`config.mk`:
```
export PLATFORM = asap7
export DESIGN_NAME = out_io_receiver
export DESIGN_NICKNAME = d
export VERILOG_FILES = /design/src/rtl/out_io_pkg.sv /design/src/rtl/out_io_fifo_mem.sv /design/src/rtl/out_io_receiver.sv
export SDC_FILE = /design/constraint.sdc
export NUM_CORES = 1
export LEC_CHECK = 0
export BUFFER_PORTS_ARGS = -buffer_cell BUFx4_ASAP7_75t_R
export CORE_MARGIN = 2
export CORE_UTILIZATION = 57
export CORNER = WC
export CTS_BUF_LIST = BUFx16f_ASAP7_75t_R
export DETAILED_ROUTE_END_ITERATION = 8
export HOLD_SLACK_MARGIN = 12.0
export PLACE_DENSITY = 0.78
export SLEW_MARGIN = 20
export SYNTH_ARGS = -nofsm -noshare
export SYNTH_HDL_FRONTEND = slang
export SYNTH_HIERARCHICAL = 1
export SYNTH_MINIMUM_KEEP_SIZE = 0
export SYNTH_SLANG_ARGS = --single-unit
```
`constraint.sdc`:
```
# times in ps, capacitances in fF
create_clock -name clk -period 910 [get_ports clk]
set_input_delay 91 -clock clk [delete_from_list [all_inputs] [get_ports clk]]
set_output_delay 91 -clock clk [all_outputs]
set_load 0.5 [all_outputs]
```
`src/rtl/out_io_pkg.sv`:
```
// Shared constants and helpers for the CPU output-port receiver.
// Holds the default FIFO geometry and the pointer-width function.
package out_io_pkg;

    localparam int OUT_IO_DEPTH  = 8;
    localparam int OUT_IO_DATA_W = 8;

    // A depth-1 FIFO still needs a 1-bit pointer so the port widths stay legal.
    function automatic int ptr_w(input int depth);
        return (depth > 1) ? $clog2(depth) : 1;
    endfunction

endpackage

```
`src/rtl/out_io_fifo_mem.sv`:
```
// DEPTH x DATA_W register array for the output-port FIFO.
// Synchronous write port, asynchronous read port; contents survive reset.
module out_io_fifo_mem
    import out_io_pkg::*;
#(
    parameter int DEPTH  = OUT_IO_DEPTH,
    parameter int DATA_W = OUT_IO_DATA_W
) (
    input  logic                     clk,
    input  logic                     we,
    input  logic [ptr_w(DEPTH)-1:0]  waddr,
    input  logic [DATA_W-1:0]        wdata,
    input  logic [ptr_w(DEPTH)-1:0]  raddr,
    output logic [DATA_W-1:0]        rdata
);

    logic [DATA_W-1:0] mem [DEPTH];

    always_ff @(posedge clk) begin
        if (we) begin
            mem[waddr] <= wdata;
        end
    end

    assign rdata = mem[raddr];

endmodule

```
`src/rtl/out_io_receiver.sv`:
```
// Receiver for the CPU 8-bit output port: buffers each write strobe in a
// first-word-fall-through FIFO drained over valid/ready. Optional OUT_IO_RX_DEDUP_EN drops repeated bytes.
module out_io_receiver
    import out_io_pkg::*;
#(
    parameter int DEPTH  = OUT_IO_DEPTH,
    parameter int DATA_W = OUT_IO_DATA_W
) (
    input  logic                   clk,
    input  logic                   rst_n,
    input  logic                   io_we,
    input  logic [DATA_W-1:0]      io_data,
    input  logic                   rd_ready,
    input  logic                   clr_ovf,
    output logic                   rd_valid,
    output logic [DATA_W-1:0]      rd_data,
    output logic [ptr_w(DEPTH):0]  count,
    output logic                   overflow
);

    localparam int PTR_W = ptr_w(DEPTH);
    localparam int CNT_W = PTR_W + 1;
    localparam logic [CNT_W-1:0] FULL_CNT = CNT_W'(DEPTH);

    logic [PTR_W-1:0]  wr_ptr;
    logic [PTR_W-1:0]  rd_ptr;
    logic [CNT_W-1:0]  cnt_q;
    logic              ovf_q;
    logic [DATA_W-1:0] mem_rdata;

    logic full;
    logic empty;
    logic pop;
    logic cand;
    logic push;
    logic drop;

    assign full  = (cnt_q == FULL_CNT);
    assign empty = (cnt_q == '0);
    assign pop   = !empty && rd_ready;

`ifdef OUT_IO_RX_DEDUP_EN
    logic [DATA_W-1:0] last_q;
    logic              last_vld;
    logic              dup;

    // last_vld makes the very first write after reset pass even if it is zero.
    assign dup  = last_vld && (io_data == last_q);
    assign cand = io_we && !dup;

    always_ff @(posedge clk or negedge rst_n) begin
        if (!rst_n) begin
            last_q   <= '0;
            last_vld <= 1'b0;
        end else if (push) begin
            last_q   <= io_data;
            last_vld <= 1'b1;
        end
    end
`else
    assign cand = io_we;
`endif

    assign push = cand && (!full || pop);
    assign drop = cand && full && !pop;

    always_ff @(posedge clk or negedge rst_n) begin
        if (!rst_n) begin
            wr_ptr <= '0;
            rd_ptr <= '0;
            cnt_q  <= '0;
        end else begin
            if (push) begin
                wr_ptr <= wr_ptr + PTR_W'(1);
            end
            if (pop) begin
                rd_ptr <= rd_ptr + PTR_W'(1);
            end
            if (push && !pop) begin
                cnt_q <= cnt_q + CNT_W'(1);
            end else if (pop && !push) begin
                cnt_q <= cnt_q - CNT_W'(1);
            end
        end
    end

    // Set beats clear when both land in the same cycle.
    always_ff @(posedge clk or negedge rst_n) begin
        if (!rst_n) begin
            ovf_q <= 1'b0;
        end else if (drop) begin
            ovf_q <= 1'b1;
        end else if (clr_ovf) begin
            ovf_q <= 1'b0;
        end
    end

    out_io_fifo_mem #(
        .DEPTH  (DEPTH),
        .DATA_W (DATA_W)
    ) u_mem (
        .clk   (clk),
        .we    (push),
        .waddr (wr_ptr),
        .wdata (io_data),
        .raddr (rd_ptr),
        .rdata (mem_rdata)
    );

    // Memory is not cleared by reset, so the head is masked while empty.
    assign rd_valid = !empty;
    assign rd_data  = empty ? '0 : mem_rdata;
    assign count    = cnt_q;
    assign overflow = ovf_q;

endmodule

```
# After elaboration in Yosys (flattened, before gate mapping)
# Memory sizes are Yosys's and may differ from the RTL's.
# Cells that the tools add are included.
[word_totals]
rom_bits = 0
ram_bits = 64
n_memories = 1
input_bits = 13
word_cells = 31
latch_bits = 0
register_bits = 11
[op_classes]
n_mul = 0
n_eq_ne = 1
div_mod_pow = 0
order_cmp = 0
bitwise_logic = 0
shifts = 0
reduce_logical = 14
muxes = 7
add_sub_neg = 4
[memory_table]
columns = ["name", "words", "width", "read_ports", "rd_ports_with_merged_regs", "wr", "line_no", "rtl"]
rows = [
  ["u_mem.mem", 8, 8, 1, 0, 1, "out_io_fifo_mem.sv:17", "logic [DATA_W-1:0] mem [DEPTH];"],
]
[ops]
columns = ["op", "count"]
rows = [
  ["$mux W4", 2],
  ["$mux W8", 1],
  ["$add A3 B1 Y3 const B", 2],
  ["$logic_and A1 B1 Y1", 6],
  ["$add A4 B1 Y4 const B", 1],
  ["$eq A4 B4 Y1 const B", 1],
  ["$logic_not A1 Y1", 4],
  ["$logic_not A4 Y1", 1],
  ["$mux W1", 4],
  ["$reduce_bool A2 Y1", 2],
  ["$sub A4 B1 Y4 const B", 1],
  ["$logic_or A1 B1 Y1", 1],
]

# Depth between registers and ports, before layout
# Gate-level depths: netlist of run 1.
[logic_depth]
word_depth = 9
ltp_mapped = 10

# Hierarchy
# The synthesis of run 1 kept the hierarchy.
[modules_own_cells]
columns = ["mod", "cells_each", "instances", "area_per_inst_um2"]
rows = [
  ["out_io_fifo_mem", 337, 1, 43.784],
  ["out_io_receiver", 72, 1, 10.600],
]

# Least setup slack after synthesis of run 1
# No wires, ideal clock.
[synth_path]
path_kind = "register -> register"
start = "register cnt_q[1], in the netlist count[1]"
end = "register cnt_q[3], in the netlist count[3]"
required_time_ps = 870.0
n_path_buf = 0
period_less_slack_ps = 509.5
arrival_time_ps = 469.5
path_stages_with_launch = 9
setup_slack_ps = 400.5
path_cell_list = "DFFASRHQNx1 AND4x2 OR2x4 AND3x1 FAx1 NOR2x1 AND3x1 AO32x1 XNOR2x1"
[synth_via]
elab_chain_cells = 8
elab_cells_between_ends = 16
classes_between = "add/sub (2); eq/ne (1); mux (2); reduce/logical (11)"
[synth_rtl]
columns = ["element", "line_no", "rtl"]
rows = [
  ["start, declared", "out_io_receiver.sv:27", "logic [CNT_W-1:0] cnt_q;"],
  ["start signal, assigned", "out_io_receiver.sv:80", "cnt_q <= cnt_q + CNT_W'(1);"],
  ["start signal, assigned", "out_io_receiver.sv:82", "cnt_q <= cnt_q - CNT_W'(1);"],
  ["branches (longest 8 deep; another with $sub A4 B1 Y4)", "n/a", ""],
]
# Parallel ways; which one is timed is not known. The select of a mux whose other input is x is not followed.
# A chain may end at the register's enable or synchronous reset.

# Worst setup path after layout of run 1
[layout_path]
start = "register rd_ptr[2]"
end = "output rd_data[7]"
[layout_via]
elab_chain_cells = 2
[layout_rtl]
columns = ["element", "line_no", "rtl"]
rows = [
  ["start, declared", "out_io_receiver.sv:26", "logic [PTR_W-1:0] rd_ptr;"],
  ["start signal, assigned", "out_io_receiver.sv:77", "rd_ptr <= rd_ptr + PTR_W'(1);"],
  ["$mem_v2 Z8 W8", "n/a", ""],
  ["net mem_rdata[7]", "out_io_receiver.sv:29", "logic [DATA_W-1:0] mem_rdata;"],
  ["$mux W8", "out_io_receiver.sv:112", "assign rd_data = empty ? '0 : mem_rdata;"],
  ["end, declared", "out_io_receiver.sv:16", "output logic [DATA_W-1:0] rd_data,"],
]
# The timed path passes the listed nets, and every way through them passes these cells.

==> results of run 1 <==
critical path, cell delays in order (launching register included):
cell         delay (ps)
DFFASRHQNx1          85
INVx1                47
NOR2x1               64
OA211x2              76
OR4x1                66
AND2x2               36
BUFx4                38
layout by cell type (no fill, tap or decap), drive strengths merged, types with 2 or more instances in the layout:
cell,count
TIEHI,11
DFFHQN,64
AO21,49
DFFASRHQN,11
NOR2,52
OA211,32
XNOR2,9
AND4,7
OR3,2
OR4,10
AND3,5
OR2,2
OAI22,2
BUF,42
INV,57
OA21,17
AND2,14
NAND2,49
final cells by class:
cell class	instances	area [µm²]	area share (%)
multi-input cells	256	25.4	41.9
well taps	70	2.04	3.37
repair buffers	32	3.82	6.30
tie cells	11	0.481	0.794
clock inverters	6	0.569	0.938
inverters	51	2.29	3.78
flip-flops and latches	75	22.8	37.7
clock buffers	10	3.21	5.29
kinds of logic (layout without fill, tap and decap cells):
kind of cell,after synthesis,after routing
simple gates,142,142
fa+ha+maj,1,1
xor+xnor,10,10
buf+inv,77,99
other cells,1,11
flops,75,75
compound gates,103,103
metrics by stage:
| stage | total power, µW | hold slack (ps) | cells |
|---|---|---|---|
| global placement | 385 | 81.3 | 489 |
| finish | 491 | 29.1 | 511 |
| CTS | 491 | 29.2 | 507 |
| floorplan | 362 | 62.8 | 419 |
| detailed placement | 393 | 84.7 | 491 |
| global route | 508 | 26.9 | 511 |
registers in the layout (all words and copies together), names as in the netlist:
register   count
wr_ptr         3
u_mem/mem     64
overflow       1
count          4
rd_ptr         3
routing by layer:
metal / vias up / GRT usage [%]
M7: - / 0
M6: 0 / 0
M5: 0 / 1.55
M4: 25 / 2.15
M3: 155 / 12.1
M2: 1835 / 13.8
M1: 1367 / -
final timing paths:
| path | startpoint | endpoint | depth (start not counted) |
|---|---|---|---|
| max | rd_ptr[2] | rd_data[7] | 6 |
| min | rst_n | overflow | 1 |
| max reg2reg | count[1] | u_mem/mem[2][2] | 7 |
| min reg2reg | wr_ptr[0] | wr_ptr[0] | 1 |
| max in group asynchronous | rst_n | rd_ptr[2] | 1 |
| min in group clk | clr_ovf | overflow | 2 |
power breakdown:
group | internal (µW) | switching [µW]
logic | 126 | 86.1
registers | 149 | 32.8
clock network | 61.8 | 35.3
==> results by group, run 1 <==
Timing
  – Min Clock Period, post-route: 571 ps
  – Final Max Slew Viols: 0
  – Final hold vios: 0
  – RSZ-0062 raised after global routing: no
  – Period utilization: 62.7%
  – Clock Skew: 5.72 ps
  – Achievable Freq: 1750 MHz
  – Measured slew at the worst slew-check pin: 242 ps
  – Slew headroom: 24.5%
  – Finish-stage setup viols: 0
  – Setup TNS Final: 0 ps
  – Setup slack after layout: 339 ps

Worst setup path
  – Critical Path AT: 480 ps
  – Startpoint types: flop
  – Worst Path Required: 819 ps
  – Internal reg-to-reg setup slack: 365 ps
  – Critical path fanouts, max: 8
  – CP Class: reg -> out
  – Nature of the critical path endpoint: output pin

Detailed routing
  – Routed WL per cell: 1.84 µm
  – Vias: 3382
  – M3 wire len: 470 µm
  – Antenna-violating nets left: 0
  – Wire length on M4: 73 µm
  – Top routing layer in use: M5
  – M2 WL: 376 µm
  – Final WL: 940 µm
  – Drt pass-1 iters: 4
  – Vias/cell: 6.62
  – DRC viols: 0
  – Initial DRC Count: 58

Placement
  – Dpl ws: 371 ps
  – I/O Buffers: 26
  – HPWL Detailed: 623 µm
  – GPL Wtd Cong: 0.541
  – Post-DP Area: 56.3 µm²

Final layout
  – Final Util: 66.4%
  – Fraction of layout cells with a size suffix above 1: 28.6%
  – Number of antenna diodes: 0
  – Area growth, synth to finish: 11.5%
  – Finished Cell Area: 60.6 µm²
  – # fillers: 475
  – Final nets: 450

Clock network
  – Clock root cell: BUFx16f
  – CTS tree: built
  – Hold-fix buffers, CTS: 0
  – Clk slew on worst S/H paths: 17 ps
  – H-tree levels: 3
  – Worst skew pair latency: 67 ps
  – CTS resizes: 0
  – Clock Sinks: 75
  – Clock Path Buffers: 2
  – CTS buffer count: 9
  – Setup bufs post-CTS: 0

Die
  – Cell Rows: 35
  – Top-Level Pins: 27
  – Initial core utilization: 59.5%
  – Chip Width: 13.8 µm
  – Overall die area: 190 µm²
  – Die span in y: 13.8 µm
  – Core Region: 91.3 µm²

Global routing
  – Largest net degree at the start of global routing: 29
  – Grt ovf: 0
  – Vias in the first global route: 3078
  – Global router's overall resource usage: 6.08%
  – First-pass GRT wire length: 1520 µm

Synthesis
  – Cells after synthesis: 409
  – Xor/xnor share of the synthesized area: 3.08%
  – Most instantiated cells after synthesis: 64 x DFFHQNx1, 52 x NOR2x1, 49 x AO21x1, 49 x INVx1, 49 x NAND2x1
  – Cell with the most instances after synthesis: DFFHQNx1
  – Number of synthesized register bits: 75
  – Avg Cell Area, Syn: 0.133 µm²
  – Synth Flop Type: DFFHQNx1
  – Area contributors post-synth: DFFHQNx1 34%, NOR2x1 8.4%, AO21x1 7.9%
  – Synth top area share: 34.3%
  – Dominant cell type by area after synthesis: DFFHQNx1
  – Complex-gate fraction of the synthesized area: 19.3%
  – Synth warnings: 33
  – Netlist Area Pre-Place: 54.4 µm²
  – Post-synthesis simple-gate area fraction: 23.9%
  – Largest family of logic cells by synthesized area: simple AND/OR/NAND/NOR gates
  – Register area share after synthesis: 42.0%
  – Post-synth ARST share: 14.7%
  – Adder-Cell Fraction of Synth Area: 0.375%
  – Yosys cell types: 35

Min path
  – Hold WC Path Type: in -> async

Power
  – Leak: 0.675 µW
  – Worst VDD drop: 2.93 mV
  – Pwr Density: 8100 nW/µm²

Status
  – Outcome: finished, final reports clean

Flow run
  – Max cap viols: 0
Note: power is estimated with default switching activity, not from simulation.
==> run 2, diff against run 1 <==
Clock period 910 ps to 570 ps, I/O delays scaled along.
==> run 2 against run 1 <==
  * Routed wire length is 0.11% lower
  * Core utilization is 0.096 points lower
  * Critical path type unchanged
  * Highest routed layer unchanged
  * Critical endpoint is now rd_data[3]
  * Sequential power is 58% higher
==> results by group, run 2 (synthesized netlist as in run 1, its figures left out) <==
Power
  – Pwr Density: 12800 nW/µm²
  – Pint: 531 µW
  – Clock power share: 19.0%
  – Comb pwr share: 43.9%
  – Worst VDD drop: 5.19 mV
  – Pwr Total: 774 µW
  – Power share of the sequential group: 37.1%
  – NetSw: 242 µW
  – Sw frac: 31.3%
  – Leak: 0.663 µW

Clock network
  – Setup bufs post-CTS: 0
  – H-tree levels: 3
  – Clk slew on worst S/H paths: 15 ps
  – Clock Path Buffers: 2
  – Clock Sinks: 75
  – CTS tree: built
  – Worst skew pair latency: 64 ps
  – CTS buffer count: 9
  – Clock root cell: BUFx16f

Timing
  – Setup TNS Final: 0 ps
  – Finish-stage setup viols: 0
  – Achievable Freq: 1830 MHz
  – Slew headroom: 61.2%
  – Final hold vios: 0
  – RSZ-0062 raised after global routing: no
  – Clock Skew: 4.23 ps
  – Min Clock Period, post-route: 548 ps
  – Measured slew at the worst slew-check pin: 124 ps
  – Final Max Slew Viols: 0
  – Setup slack after layout: 22.4 ps
  – Period utilization: 96.1%

Worst setup path
  – Worst Path Required: 513 ps
  – Critical path fanouts, max: 19
  – Nature of the critical path endpoint: output pin
  – Slowest CP cell: DFFASRHQNx1
  – Critical Path AT: 491 ps
  – CP Class: reg -> out
  – Startpoint types: flop
  – Worst-path cell chain: INVx4, BUFx6f, NAND2x1, OA211x2, OR4x1, AND2x2, BUFx4
  – CP max stage delay: 107 ps

Final layout
  – Fraction of layout cells with a size suffix above 1: 29.8%
  – Largest register FFs: 64
  – Commonest non-fill, non-tap cell in the layout: DFFHQNx1
  – Top reg by flops: u_mem/mem
  – Finished Cell Area: 60.5 µm²
  – Most frequent cells in the layout: 64 x DFFHQNx1, 52 x NOR2x1, 49 x AO21x1, 49 x NAND2x1, 48 x INVx1
  – Register area: 22.8 µm²
  – Number of antenna diodes: 0
  – Final nets: 459
  – # fillers: 486
  – Footprint of the multi-input gates: 25.4 µm²
  – Area growth, synth to finish: 11.3%

Global routing
  – Largest net degree at the start of global routing: 22
  – Vias in the first global route: 3127
  – Grt ovf: 0
  – Global router's overall resource usage: 6.09%
  – First-pass GRT wire length: 1510 µm

Detailed routing
  – DRC viols: 0
  – Final WL: 939 µm
  – Drt pass-1 iters: 4
  – Vias/cell: 6.71
  – Routed WL per cell: 1.81 µm
  – Initial DRC Count: 154
  – Antenna-violating nets left: 0
  – Vias: 3484

Die
  – Cell Rows: 35
  – Initial core utilization: 59.5%
  – Overall die area: 190 µm²
  – Core Region: 91.3 µm²
  – Chip Width: 13.8 µm
  – Top-Level Pins: 27
  – Die span in y: 13.8 µm

Status
  – Outcome: finished, final reports clean

Min path
  – Hold WC Path Type: in -> async

Placement
  – HPWL Detailed: 634 µm
  – GPL Wtd Cong: 0.573
  – Dpl ws: 48.9 ps
  – I/O Buffers: 26
  – Post-DP Area: 56.8 µm²

Flow run
  – Max cap viols: 0
[run 2: cell types whose count changed in the layout (fill, tap and decap cells not counted), moves of 2 or more]
cell	change
BUFx2	+12
BUFx16f	-2
BUFx4f	-2
INVx2	+2
INVx5	-2
INVx6	-2
[run 2: cell type report]
| class | count | area share, % |
|---|---|---|
| Tie cell | 11 | 0.795 |
| Tap cell | 70 | 3.37 |
| Clock buffer | 10 | 5.30 |
| Sequential cell | 75 | 37.7 |
| Multi-Input combinational cell | 256 | 41.9 |
| Clock inverter | 5 | 0.530 |
| Timing Repair Buffer | 41 | 6.55 |
| Inverter | 51 | 3.81 |
[run 2: metal layers]
metal / vias to the layer above / GRT usage (%) / routed length [µm]
M1: 1384 / - / -
M2: 1926 / 14.3 / 382
M3: 149 / 11.8 / 462
M4: 25 / 1.52 / 73
M5: 0 / 1.93 / 21
M6: 0 / 0 / 0
M7: - / 0 / 0
[run 2: power by group through the flow]
stage	clock, µW	combinational, µW	sequential (µW)
after floorplan	0	293	285
after global routing	153	359	291
after CTS	147	342	287
final	147	339	287
after global placement	0	336	288
after detailed placement	0	340	289
[run 2: what timing repair did]
| action | CTS | global route |
|---|---|---|
| endpoints found under the hold margin | 12 | 0 |
| hold buffers | 2 | 0 |
| gates resized for setup | 0 | 1 |
| setup endpoints to repair | 0 | 1 |
[run 2: worst paths after layout]
path                            depth (start not counted)  slack [ps]         end  startpoint
worst max register to register                          8          41    count[3]    count[0]
worst min-delay path                                    2          20   wr_ptr[1]       rst_n
min in group clk                                        3          36    overflow     clr_ovf
worst max-delay path                                    7          22  rd_data[3]   rd_ptr[1]
max in group asynchronous                               2         530   rd_ptr[2]       rst_n
worst min register to register                          1          84    overflow    overflow
[run 2: per-stage QoR]
stage | util, % | hold WS [ps] | instances
6_report | 66.3 | 20.5 | 519
5_1_grt | 66.3 | 19.5 | 519
4_1_cts | 66.3 | 19.7 | 519
3_5_place_dp | 62.2 | 65.0 | 502
3_3_place_gp | 62.2 | 64.6 | 502
2_1_floorplan | - | 28.8 | 419
[run 2: critical path: cells and delay by family, from the launching register on]
kind	cells	cell delay, ps
buffers and inverters	3	144
DFF	1	107
AOI/OAI and AO/OA	1	57
and+or+nand+nor	3	112
